**src/rtl/spi_slave_ram_if.sv**
```systemverilog
`default_nettype none
// +----------------------------------------------------------------------------+
// | Module      : spi_slave_ram_if                                             |
// | Description : SPI slave bridging a serial master to a single-port memory.  |
// |               Every frame is a 2-bit command followed by PAYLOAD_W bits.   |
// |               One clk edge carries one serial bit.                         |
// | Ports       : clk, rst_n (async, active-low)                               |
// |               ss_n, mosi        - serial select / data in                  |
// |               miso              - registered serial data out               |
// |               rx_data, rx_valid - {cmd, payload} strobe to memory          |
// |               tx_data, tx_valid - read data returned by memory             |
// |               err_rd_seq        - read-data without prior read-address     |
// |               err_tx_timeout    - memory did not answer in TX_TIMEOUT      |
// | Revision    : 1.0 - initial release                                        |
// +----------------------------------------------------------------------------+
module spi_slave_ram_if #(
  parameter int PAYLOAD_W  = 8,
  parameter bit MSB_FIRST  = 1'b1,
  parameter int TX_TIMEOUT = 16
) (
  input  logic                 clk,
  input  logic                 rst_n,
  input  logic                 ss_n,
  input  logic                 mosi,
  output logic                 miso,
  output logic [PAYLOAD_W+1:0] rx_data,
  output logic                 rx_valid,
  input  logic [PAYLOAD_W-1:0] tx_data,
  input  logic                 tx_valid,
  output logic                 err_rd_seq,
  output logic                 err_tx_timeout
);

  localparam int FRAME_W    = PAYLOAD_W + 2;
  localparam int c_CNT_W    = $clog2(FRAME_W);
  localparam int c_TX_IDX_W = $clog2(PAYLOAD_W);
  localparam int c_TMO_W    = $clog2(TX_TIMEOUT + 1);

  localparam logic [c_CNT_W-1:0] c_RX_LAST  = c_CNT_W'(FRAME_W - 1);
  localparam logic [c_CNT_W-1:0] c_TX_LAST  = c_CNT_W'(PAYLOAD_W - 1);
  localparam logic [c_CNT_W-1:0] c_CNT_ONE  = c_CNT_W'(1);
  localparam logic [c_TMO_W-1:0] c_TMO_LAST = c_TMO_W'(TX_TIMEOUT - 1);
  localparam logic [c_TMO_W-1:0] c_TMO_ONE  = c_TMO_W'(1);
  localparam logic [1:0]         c_CMD_RADDR = 2'b10;
  localparam logic [1:0]         c_CMD_RDATA = 2'b11;

  typedef enum logic [2:0] {
    S_IDLE    = 3'd0,
    S_RECV    = 3'd1,
    S_WAIT_TX = 3'd2,
    S_SEND    = 3'd3,
    S_HOLD    = 3'd4
  } state_t;

  state_t                 r_state,  w_state_nxt;
  logic [c_CNT_W-1:0]     r_cnt,    w_cnt_nxt;
  logic [c_TMO_W-1:0]     r_tmo,    w_tmo_nxt;
  logic [FRAME_W-1:0]     r_shift,  w_shift_nxt;
  logic [PAYLOAD_W-1:0]   r_tx,     w_tx_nxt;
  logic                   r_raddr_done, w_raddr_done_nxt;
  logic                   r_miso,   w_miso_nxt;
  logic [FRAME_W-1:0]     r_rx_data, w_rx_data_nxt;
  logic                   r_rx_valid, w_rx_valid_nxt;
  logic                   r_err_rd,  w_err_rd_nxt;
  logic                   r_err_tmo, w_err_tmo_nxt;

  // Frame as it will look once the bit on mosi this edge is inserted.
  int                     w_rx_ord;
  logic [c_CNT_W-1:0]     w_rx_pos;
  logic [FRAME_W-1:0]     w_frame;
  logic [1:0]             w_cmd;
  // Serial order of the next miso bit and its position in the data word.
  int                     w_tx_ord;
  logic [c_TX_IDX_W-1:0]  w_tx_pos;

  always_comb begin
    w_rx_ord = int'(r_cnt);
    // Command bits always land at the top; payload direction follows MSB_FIRST.
    if (MSB_FIRST || w_rx_ord < 2) begin
      w_rx_pos = c_CNT_W'(FRAME_W - 1 - w_rx_ord);
    end else begin
      w_rx_pos = c_CNT_W'(w_rx_ord - 2);
    end
    w_frame           = r_shift;
    w_frame[w_rx_pos] = mosi;
    w_cmd             = w_frame[FRAME_W-1 -: 2];

    // Capture edge presents serial bit 0; each SEND edge presents the next.
    if (r_state == S_SEND && int'(r_cnt) < PAYLOAD_W - 1) begin
      w_tx_ord = int'(r_cnt) + 1;
    end else begin
      w_tx_ord = 0;
    end
    if (MSB_FIRST) begin
      w_tx_pos = c_TX_IDX_W'(PAYLOAD_W - 1 - w_tx_ord);
    end else begin
      w_tx_pos = c_TX_IDX_W'(w_tx_ord);
    end
  end

  always_comb begin
    w_state_nxt      = r_state;
    w_cnt_nxt        = r_cnt;
    w_tmo_nxt        = r_tmo;
    w_shift_nxt      = r_shift;
    w_tx_nxt         = r_tx;
    w_raddr_done_nxt = r_raddr_done;
    w_rx_data_nxt    = r_rx_data;
    w_miso_nxt       = 1'b0;
    w_rx_valid_nxt   = 1'b0;
    w_err_rd_nxt     = 1'b0;
    w_err_tmo_nxt    = 1'b0;

    if (r_state != S_IDLE && ss_n) begin
      // Deselect aborts whatever is in flight; raddr_done survives.
      w_state_nxt = S_IDLE;
      w_cnt_nxt   = '0;
      w_tmo_nxt   = '0;
      w_shift_nxt = '0;
    end else begin
      case (r_state)
        S_IDLE: begin
          if (!ss_n) begin
            w_state_nxt = S_RECV;
            w_cnt_nxt   = '0;
            w_shift_nxt = '0;
          end
        end
        S_RECV: begin
          w_shift_nxt = w_frame;
          if (r_cnt == c_RX_LAST) begin
            w_cnt_nxt = '0;
            if (w_cmd != c_CMD_RDATA) begin
              w_rx_data_nxt  = w_frame;
              w_rx_valid_nxt = 1'b1;
              w_state_nxt    = S_HOLD;
              if (w_cmd == c_CMD_RADDR) begin
                w_raddr_done_nxt = 1'b1;
              end
            end else if (r_raddr_done) begin
              w_rx_data_nxt    = w_frame;
              w_rx_valid_nxt   = 1'b1;
              w_raddr_done_nxt = 1'b0;
              w_tmo_nxt        = '0;
              w_state_nxt      = S_WAIT_TX;
            end else begin
              w_err_rd_nxt = 1'b1;
              w_state_nxt  = S_HOLD;
            end
          end else begin
            w_cnt_nxt = r_cnt + c_CNT_ONE;
          end
        end
        S_WAIT_TX: begin
          // tx_valid is checked first so it wins on the expiry edge.
          if (tx_valid) begin
            w_tx_nxt    = tx_data;
            w_miso_nxt  = tx_data[w_tx_pos];
            w_cnt_nxt   = '0;
            w_tmo_nxt   = '0;
            w_state_nxt = S_SEND;
          end else if (r_tmo == c_TMO_LAST) begin
            w_err_tmo_nxt = 1'b1;
            w_tmo_nxt     = '0;
            w_state_nxt   = S_HOLD;
          end else begin
            w_tmo_nxt = r_tmo + c_TMO_ONE;
          end
        end
        S_SEND: begin
          if (r_cnt == c_TX_LAST) begin
            w_cnt_nxt   = '0;
            w_state_nxt = S_HOLD;
          end else begin
            w_cnt_nxt  = r_cnt + c_CNT_ONE;
            w_miso_nxt = r_tx[w_tx_pos];
          end
        end
        S_HOLD: begin
          w_state_nxt = S_HOLD;
        end
        default: begin
          w_state_nxt = S_IDLE;
          w_cnt_nxt   = '0;
          w_tmo_nxt   = '0;
        end
      endcase
    end
  end

  always_ff @(posedge clk or negedge rst_n) begin
    if (!rst_n) begin
      r_state      <= S_IDLE;
      r_cnt        <= '0;
      r_tmo        <= '0;
      r_shift      <= '0;
      r_tx         <= '0;
      r_raddr_done <= 1'b0;
      r_miso       <= 1'b0;
      r_rx_data    <= '0;
      r_rx_valid   <= 1'b0;
      r_err_rd     <= 1'b0;
      r_err_tmo    <= 1'b0;
    end else begin
      r_state      <= w_state_nxt;
      r_cnt        <= w_cnt_nxt;
      r_tmo        <= w_tmo_nxt;
      r_shift      <= w_shift_nxt;
      r_tx         <= w_tx_nxt;
      r_raddr_done <= w_raddr_done_nxt;
      r_miso       <= w_miso_nxt;
      r_rx_data    <= w_rx_data_nxt;
      r_rx_valid   <= w_rx_valid_nxt;
      r_err_rd     <= w_err_rd_nxt;
      r_err_tmo    <= w_err_tmo_nxt;
    end
  end

  assign miso           = r_miso;
  assign rx_data        = r_rx_data;
  assign rx_valid       = r_rx_valid;
  assign err_rd_seq     = r_err_rd;
  assign err_tx_timeout = r_err_tmo;

endmodule
`default_nettype wire

```
**config.mk**
```make
export PLATFORM = asap7
export DESIGN_NAME = spi_slave_ram_if
export DESIGN_NICKNAME = d
export VERILOG_FILES = /design/src/rtl/spi_slave_ram_if.sv
export SDC_FILE = /design/constraint.sdc
export NUM_CORES = 1
export LEC_CHECK = 0
export BUFFER_PORTS_ARGS = -buffer_cell BUFx2_ASAP7_75t_R
export CAP_MARGIN = 25
export CORE_ASPECT_RATIO = 2
export CORE_MARGIN = 1
export CORE_UTILIZATION = 35
export CORNER = BC
export DETAILED_ROUTE_END_ITERATION = 12
export GPL_TIMING_DRIVEN = 0
export PLACE_DENSITY_LB_ADDON = 0.25
export SETUP_SLACK_MARGIN = 2.0
export SLEW_MARGIN = 10
export SYNTH_ARGS = -nofsm -noshare
export SYNTH_HDL_FRONTEND = slang
export SYNTH_SLANG_ARGS = --single-unit
```
**constraint.sdc**
```tcl
# times in ps, capacitances in fF
create_clock -name clk -period 535 [get_ports clk]
set_input_delay 53.5 -clock clk [delete_from_list [all_inputs] [get_ports clk]]
set_output_delay 53.5 -clock clk [all_outputs]
set_load 5 [all_outputs]
```
==> impl_metrics.tcl, run 1 <==
set metrics [dict create \
    vdd_ir_drop_max_mv 2.50 \
    viasPerCell 5.96 \
    rsz0062_at_grt "no" \
    report.final.slew_viol_count 0 \
    wl_per_cell_um 1.69 \
    cts_buffers 5 \
    grt_max_degree 45 \
    synth_area_per_cell_um2 0.142 \
    critical_path.startpoint "r_cnt[1]$_DFFE_PN0P_" \
    reg2reg_slack_ps 319 \
    cpPeakStageDelay_ps 48 \
    fillerInstances 593 \
    portBuffers 25 \
    min-delay-start "tx_data[3]" \
    path_max_fanout 10 \
    routed_wl_um 767 \
    dp_slack_ps 313 \
    area_delta_synth_final_pct 20.0 \
    r2r-end "rx_data[2]$_DFFE_PN0P_" \
    drive_above_1_share_pct 27.0 \
    clock.fmax_mhz 4620 \
    leakage_uw 0.0236 \
    die_w_um 9.38 \
    mostFrequentLayoutCells "DFFASRHQNx1 (44), TIEHIx1 (44), BUFx2 (35), INVx1 (28), AO21x1 (27)" \
    slowest_stage "DFFASRHQNx1" \
    postCtsSetupBuffers 0 \
    clock_latency_ps 44 \
    fin_setup_tns_ps 0 \
    final.setup.worst_slack_ps 319 \
    cts_tree "built" \
    drtIter0Drc 42 \
    whs_path_depth 2 \
    required_ps 565 \
    dp_hpwl_um 590 \
    grt_pass1_vias 2583 \
    power_density_nw_per_um2 8760 \
    synth_area_um2 38.2 \
    rr_worst_depth 8 \
    drv_cap 0 \
    crit_chain "BUFx6f, NAND2x2, OA21x2, OR5x1, BUFx6f, NAND2x2, BUFx12f, OA21x2" \
    final_core_util_pct 42.8 \
    synth_area_leaders "DFFASRHQNx1 (44%), AO21x1 (6.2%), NOR2x1 (4.4%)" \
    firstDrtPassIters 4 \
    cp-start-kind "register" \
    drc 0 \
    fp.coreArea_um2 107 \
    r2r-start "r_cnt[1]$_DFFE_PN0P_" \
    hold_end "r_tx[3]$_DFFE_PN0P_" \
    via_count 2701 \
    clock_path_buffers 2 \
    hold_path.class "in -> reg" \
    ctsResizeCount 0 \
    clock_sinks 44 \
    clockRootBuffer "BUFx4" \
    h-tree-depth 2 \
    final_nets 357 \
    async_reset_ff_share_pct 100 \
    rows 54 \
    ys_types 32 \
    ys_seq_area_share_pct 43.7 \
    min_period_ps 216 \
    finalClockSkew_ps 3.82 \
    synth_top_area_share_pct 43.7 \
    min_period_over_period_pct 40.5 \
    hold_ws_ps 19.6 \
    yosysWarnings 1 \
    grt_pass1_wl_um 1220 \
    crit_arrival_ps 247 \
    final-setup-viol-count 0 \
    path_clk_slew_ps 22 \
    postSynthCellCount 269 \
    stdcell_area_um2 45.8 \
    status "finished clean" \
    cts_hold_buf 0 \
    gp_congestion 0.512 \
    initial_utilization_pct 35.6 \
    antenna_cells 0 \
    grtUsageTotal_pct 6.06 \
    grt_remaining_overflow 0 \
    end_kind "register" \
    synth-main-ff-cell "DFFASRHQNx1" \
    place_area_um2 45.0 \
    hold_viol_final 0 \
    yosysTopAreaCell "DFFASRHQNx1" \
    boundaryPins 27 \
    die_h_um 16.8 \
    maxSlewHeadroom_pct 56.2 \
    ys_seq_elements 44 \
    die_area_um2 157 \
    worst_slew_pin_slew_ps 140 \
    worstSetupPathType "reg -> reg" \
    final_antenna_net_count 0 \
]
## Yosys cell counts, types with 5 or more instances
library cell,instances
DFFASRHQNx1,44
INVx1,28
AO21x1,27
NOR2x1,19
OR3x1,16
OA21x2,15
NAND2x1,12
AND3x1,10
BUFx2,10
AOI21x1,9
OAI22x1,9
OR2x2,9
AND4x1,7
AND5x1,7
AND2x2,6
AO221x1,5
## worst max-delay path, delay by kind of cell (launching register included)
family / cells / cell delay (ps)
flops: 1 / 48
buf+inv: 3 / 52
compound gates: 2 / 39
simple gates: 3 / 59
## state kept, by name, indices dropped and copies added (netlist names)
name / cells
r_raddr_done: 1
rx_valid: 1
err_rd_seq: 1
r_cnt: 4
r_shift: 9
r_state: 3
err_tx_timeout: 1
rx_data: 10
r_tmo: 5
r_tx: 8
miso: 1
## where the power goes
| part | switching (µW) | internal (µW) |
|---|---|---|
| Clock | 44.9 | 26.3 |
| Combinational | 126 | 86.6 |
| Sequential | 11.2 | 106 |
## layer usage
layer | vias to the layer above | GRT usage [%] | wire length, µm
M7 | - | 0 | 0
M6 | 0 | 0 | 0
M5 | 0 | 1.87 | 18
M4 | 17 | 1.49 | 41
M3 | 88 | 14.7 | 457
M2 | 1532 | 10.8 | 250
M1 | 1064 | - | -
## metrics by stage
step                      std cells  total power [µW]
after global routing            453               415
after detailed placement        445               332
final                           453               401
after floorplan                 312               304
after global placement          445               331
after CTS                       453               403
## worst max path at each step
stage	depth (start not counted)	end
floorplan	7	rx_data[0]$_DFFE_PN0P_
global placement	8	rx_data[2]$_DFFE_PN0P_
detailed placement	8	rx_data[2]$_DFFE_PN0P_
CTS	8	rx_data[2]$_DFFE_PN0P_
global route	8	rx_data[2]$_DFFE_PN0P_
finish	8	rx_data[2]$_DFFE_PN0P_
## final cells by class
type / instances / area, µm² / share of cell area [%]
inverter: 31 / 1.40 / 3.06
sequential: 44 / 16.7 / 36.4
tap: 108 / 3.15 / 6.88
multi-input combinational: 176 / 18.3 / 40.1
tie: 44 / 1.92 / 4.20
timing repair buffer: 25 / 1.82 / 3.98
clock inverter: 3 / 0.262 / 0.573
clock buffer: 5 / 0.510 / 1.11
buffer: 17 / 1.69 / 3.69
## cell families (layout without fill, tap and decap cells)
| family | after synthesis | in the layout | synth area share, % |
|---|---|---|---|
| flops | 44 | 44 | 43.7 |
| compound gates | 80 | 80 | 24.3 |
| other cells | 1 | 44 | 0.115 |
| simple gates | 96 | 96 | 23.7 |
| buf+inv | 48 | 81 | 8.10 |
No activity file was read; power rests on OpenSTA's default activity.
==> run 2, diff against run 1 <==
==> constraint.sdc (replaced) <==
# times in ps, capacitances in fF
create_clock -name clk -period 178 [get_ports clk]
set_input_delay 17.8 -clock clk [delete_from_list [all_inputs] [get_ports clk]]
set_output_delay 17.8 -clock clk [all_outputs]
set_load 5 [all_outputs]
==> run 2 against run 1 <==
The flow now finishes with violations (setup timing). Clock power rose to 3.3 times the previous value. Combinational power rose to 3.9 times the previous value. Design area rose by 12%. Global-route usage rose by 0.36 points. Largest power group unchanged. Highest routed layer unchanged.
==> impl_metrics.tcl, run 2 (synthesis gave the netlist of run 1 again) <==
set metrics [dict create \
    status "finished, violations left" \
    violations "setup timing" \
    boundaryPins 27 \
    final_core_util_pct 47.8 \
    grt_pass1_wl_um 1290 \
    fp.coreArea_um2 107 \
    vdd_ir_drop_max_mv 6.29 \
    grt_pass1_vias 2711 \
    hold_path.class "in -> reg" \
    routed_wl_um 804 \
    final-setup-viol-count 23 \
    antenna_cells 0 \
    end_kind "register" \
    path_clk_slew_ps 22 \
    stdcell_area_um2 51.1 \
    leakage_uw 0.0303 \
    die_w_um 9.38 \
    mostFrequentLayoutCells "DFFASRHQNx1 (44), TIEHIx1 (44), BUFx2 (43), BUFx3 (29), AO21x1 (27)" \
    viasPerCell 5.82 \
    clock_latency_ps 44 \
    rows 54 \
    seqPwrFrac_pct 24.4 \
    crit_arrival_ps 230 \
    cp-start-kind "register" \
    maxSlewHeadroom_pct 53.3 \
    wl_per_cell_um 1.61 \
    finalClockSkew_ps 3.63 \
    cts_tree "built" \
    routed-wl-m4_um 47 \
    drt-m2-wl_um 251 \
    final_antenna_net_count 0 \
    grt_max_degree 45 \
    clockRootBuffer "BUFx4" \
    p_int_uw 821 \
    dpl.cell_count 445 \
    grtUsageTotal_pct 6.41 \
    h-tree-depth 2 \
    initial_utilization_pct 35.6 \
    required_ps 208 \
    portBuffers 25 \
    path_max_fanout 10 \
    clock_path_buffers 2 \
    clockPowerShare_pct 16.4 \
    report.final.slew_viol_count 0 \
    clock.fmax_mhz 5010 \
    area_delta_synth_final_pct 34.0 \
    switching_power_uw 594 \
    p_total_uw 1420 \
    clock_sinks 44 \
    comb_power_share_pct 59.2 \
    drive_above_1_share_pct 38.6 \
    via_count 2904 \
    place_area_um2 45.1 \
    worst_slew_pin_slew_ps 150 \
    firstDrtPassIters 3 \
    die_h_um 16.8 \
    drtIter0Drc 39 \
    grt_remaining_overflow 0 \
    final.setup.worst_slack_ps -21.5 \
    hold_viol_final 0 \
    wl_m3_um 484 \
    power_density_nw_per_um2 27700 \
    final_cells 499 \
    min_period_over_period_pct 112 \
    dp_slack_ps -31.7 \
    dp_hpwl_um 597 \
    crit_chain "BUFx6f, BUFx3, OR5x1, AND3x2, AOI21x1, AND4x1" \
    die_area_um2 157 \
    cts_buffers 5 \
    gp_congestion 0.512 \
    rsz0062_at_grt "yes" \
    largest_reg_flops 10 \
    drc 0 \
    worstSetupPathType "reg -> reg" \
    min_period_ps 200 \
    final_nets 403 \
    slowest_stage "DFFASRHQNx1" \
    p_sw_share_pct 42.0 \
    drv_cap 0 \
    fillerInstances 614 \
    cpPeakStageDelay_ps 45 \
]
## run 2: power by group through the flow
stage / clock network [µW] / logic, µW / registers, µW
2_1_floorplan: 0 / 565 / 356
3_3_place_gp: 0 / 642 / 360
3_5_place_dp: 0 / 645 / 361
4_1_cts: 239 / 764 / 346
5_1_grt: 248 / 867 / 348
6_report: 232 / 837 / 345
## run 2: final cells by class
type	instances	area (µm²)	area share (%)
repair buffers	73	6.20	12.1
clock buffers	6	0.685	1.34
tie cells	44	1.92	3.76
flip-flops and latches	44	16.7	32.6
well taps	108	3.15	6.16
clock inverters	2	0.175	0.342
plain buffers	15	1.87	3.65
inverters	31	1.53	2.99
multi-input cells	176	18.9	37.0
## run 2: final timing paths
check,slack (ps),start,cells past startpoint,endpoint
max,-22,r_cnt[0]$_DFFE_PN0P_,6,r_state[2]$_DFFE_PN0P_
min,4,tx_valid,4,r_state[1]$_DFFE_PN0P_
max reg2reg,-22,r_cnt[0]$_DFFE_PN0P_,6,r_state[2]$_DFFE_PN0P_
min reg2reg,39,r_shift[8]$_DFFE_PN0P_,1,r_shift[8]$_DFFE_PN0P_
max in group asynchronous,137,rst_n,2,r_shift[6]$_DFFE_PN0P_
min in group asynchronous,9,rst_n,2,r_state[0]$_DFFE_PN0P_
## run 2: critical path, delay by kind of cell (launching register included)
family	cells	cell delay, ps
AND/OR/NAND/NOR	3	80
buffers and inverters	2	41
AO/OA/AOI/OAI	1	16
flip-flops	1	45
## run 2: through the flow
stage | hold WS, ps | setup TNS, ps
2_1_floorplan | 0.897 | -117
3_3_place_gp | 32.7 | -464
3_5_place_dp | 32.8 | -482
4_1_cts | 2.12 | -309
5_1_grt | 3.78 | -452
6_report | 4.06 | -368
## run 2: metal layers
metal	track usage (%)	share of wire, %	vias to the layer above
M1	-	-	1156
M2	11.1	31	1617
M3	15.8	60	111
M4	1.59	5.8	20
M5	2.08	2.6	0
M6	0	0	0
M7	0	0	-
## run 2: what timing repair did
action,4_1_cts,5_1_grt
pin swaps,11,3
hold buffers,16,0
endpoints found under the hold margin,10,0
setup endpoints to repair,36,27
resized for setup,20,11
setup buffers,19,13
==> run 3, diff against run 2 <==
--- a/config.mk
+++ b/config.mk
@@ -14,6 +14,7 @@
 export DETAILED_ROUTE_END_ITERATION = 12
 export GPL_TIMING_DRIVEN = 0
 export PLACE_DENSITY_LB_ADDON = 0.25
+export REMOVE_ABC_BUFFERS = 1
 export SETUP_SLACK_MARGIN = 2.0
 export SLEW_MARGIN = 10
 export SYNTH_ARGS = -nofsm -noshare
==> constraint.sdc (replaced) <==
# times in ps, capacitances in fF
create_clock -name clk -period 160 [get_ports clk]
set_input_delay 16 -clock clk [delete_from_list [all_inputs] [get_ports clk]]
set_output_delay 16 -clock clk [all_outputs]
set_load 5 [all_outputs]
==> run 3 against run 2 <==
The run still ends with setup timing unresolved. Global-route usage is 0.34 points higher. Maximum frequency is 0.61% lower. Design area is 2.4% higher. Wire length is 5.3% higher. Critical path depth is 1 higher. Sequential share of layout area is 0.75 points lower. Register-to-register slack worse by 19 ps. Die area stayed put. Flip-flop and latch count stayed put. Combinational power is 19% higher. Power is 15% higher. Clock skew is 0.71 ps lower.
==> impl_metrics.tcl, run 3 (synthesis gave the netlist of run 1 again) <==
set metrics [dict create \
    status "finished, violations left" \
    violations "setup timing" \
    r2r-start "r_cnt[2]$_DFFE_PN0P_" \
    rsz0062_at_grt "yes" \
    top_layer "M5" \
    end_kind "register" \
    min_period_ps 201 \
    clock_path_buffers 2 \
    crit_buf_inv 2 \
    hold_path.class "in -> reg" \
    final.setup.worst_slack_ps -40.7 \
    via_count 2998 \
    routed-wl-m4_um 45 \
    drt-m2-wl_um 263 \
    die_h_um 16.8 \
    routed_wl_um 847 \
    viasPerCell 5.92 \
    required_ps 191 \
    hold_end "r_shift[2]$_DFFE_PN0P_" \
    whs_path_depth 3 \
    clock_sinks 44 \
    drtIter0Drc 105 \
    critPathTopFamily "simple AND/OR/NAND/NOR gates" \
    reg2reg_slack_ps -41 \
    min-delay-start "mosi" \
    fin_setup_tns_ps -1022 \
    grt_max_degree 45 \
    fillerInstances 593 \
    gp_congestion 0.499 \
    mostFrequentLayoutCells "DFFASRHQNx1 (44), TIEHIx1 (44), BUFx2 (42), BUFx3 (32), AO21x1 (27)" \
    dp_hpwl_um 561 \
    antenna_cells 0 \
    rr_worst_depth 7 \
    path_clk_slew_ps 21 \
    portBuffers 26 \
    rows 54 \
    final_antenna_net_count 0 \
    clock.fmax_mhz 4980 \
    final_core_util_pct 48.9 \
    drc 0 \
    worstSetupPathType "reg -> reg" \
    cpPeakStageDelay_ps 48 \
    cts_buffers 5 \
    clock_latency_ps 44 \
    drive_above_1_share_pct 41.0 \
    grt_pass1_wl_um 1350 \
    area_delta_synth_final_pct 37.2 \
    power_density_nw_per_um2 31200 \
    firstDrtPassIters 4 \
    slowest_stage "OR5x2" \
    min_period_over_period_pct 125 \
    hold_ws_ps 2.34 \
    final-setup-viol-count 43 \
    clockRootBuffer "BUFx4" \
    crit_arrival_ps 232 \
    final_nets 410 \
    report.final.slew_viol_count 0 \
    grt_pass1_vias 2811 \
    wl_m3_um 518 \
    drv_cap 0 \
    finalClockSkew_ps 2.92 \
    largest_reg_flops 10 \
    h-tree-depth 2 \
    path_max_fanout 5 \
    wl_per_cell_um 1.67 \
    grt_remaining_overflow 0 \
    fp.coreArea_um2 107 \
    die_area_um2 157 \
    maxSlewHeadroom_pct 52.7 \
    crit_chain "BUFx3, NAND2x2, OA31x2, OR5x2, BUFx6f, AND3x1, AOI21x1" \
    hold_viol_final 0 \
    cts_tree "built" \
    initial_utilization_pct 35.6 \
    die_w_um 9.38 \
    worst_slew_pin_slew_ps 151 \
    r2r-end "rx_data[3]$_DFFE_PN0P_" \
    cp-start-kind "register" \
    leakage_uw 0.0321 \
    boundaryPins 27 \
    grtUsageTotal_pct 6.76 \
    vdd_ir_drop_max_mv 7.99 \
]
## run 3: what timing repair did
action | CTS | global route
endpoints found under the setup margin | 44 | 43
hold buffers | 16 | 0
gates resized for setup | 28 | 17
cloned | 2 | 0
hold endpoints to repair | 13 | 0
setup buffers | 46 | 6
pin swaps | 17 | 28
## run 3: stage by stage
step / total power [µW] / instance area (µm²) / setup WS, ps / instances
finish: 1630 / 52.3 / -40.7 / 506
global route: 1680 / 52.3 / -44.3 / 506
CTS: 1570 / 51.0 / -41.3 / 501
detailed placement: 1050 / 43.4 / -134 / 429
global placement: 1040 / 43.4 / -133 / 429
floorplan: 954 / 38.3 / -100 / 295
## run 3: worst max path at each step
stage | start | to | slack [ps] | cells after the start
final | r_cnt[2]$_DFFE_PN0P_ | rx_data[3]$_DFFE_PN0P_ | -41 | 7
after global routing | r_cnt[2]$_DFFE_PN0P_ | rx_data[1]$_DFFE_PN0P_ | -44 | 7
after CTS | r_cnt[3]$_DFFE_PN0P_ | rx_data[5]$_DFFE_PN0P_ | -41 | 7
after detailed placement | r_cnt[1]$_DFFE_PN0P_ | rx_data[2]$_DFFE_PN0P_ | -134 | 5
after global placement | r_cnt[1]$_DFFE_PN0P_ | rx_data[2]$_DFFE_PN0P_ | -133 | 5
after floorplan | r_cnt[1]$_DFFE_PN0P_ | rx_data[2]$_DFFE_PN0P_ | -100 | 5
## run 3: layer usage
| metal | vias to the layer above | global-route usage, % |
|---|---|---|
| M4 | 18 | 1.38 |
| M7 | - | 0 |
| M5 | 0 | 2.03 |
| M1 | 1170 | - |
| M3 | 131 | 16.7 |
| M6 | 0 | 0 |
| M2 | 1679 | 12.0 |
## run 3: tightest hold or removal path, stage by stage
cell,delay [ps]
BUFx2,11
BUFx2,15
AO32x1,17
## run 3: where the power goes
group          total, µW  internal [µW]  switching [µW]
clock network        242           88.0             154
logic                992            505             488
registers            397            354            43.0
total               1630            946             685
## run 3: area by class of cell
type	count	area [µm²]	share of cell area, %
clock inverters	3	0.262	0.501
clock buffers	5	0.510	0.975
well taps	108	3.15	6.02
repair buffers	95	9.04	17.3
multi-input cells	176	19.3	36.9
flip-flops and latches	44	16.7	31.9
inverters	31	1.46	2.79
tie cells	44	1.92	3.68
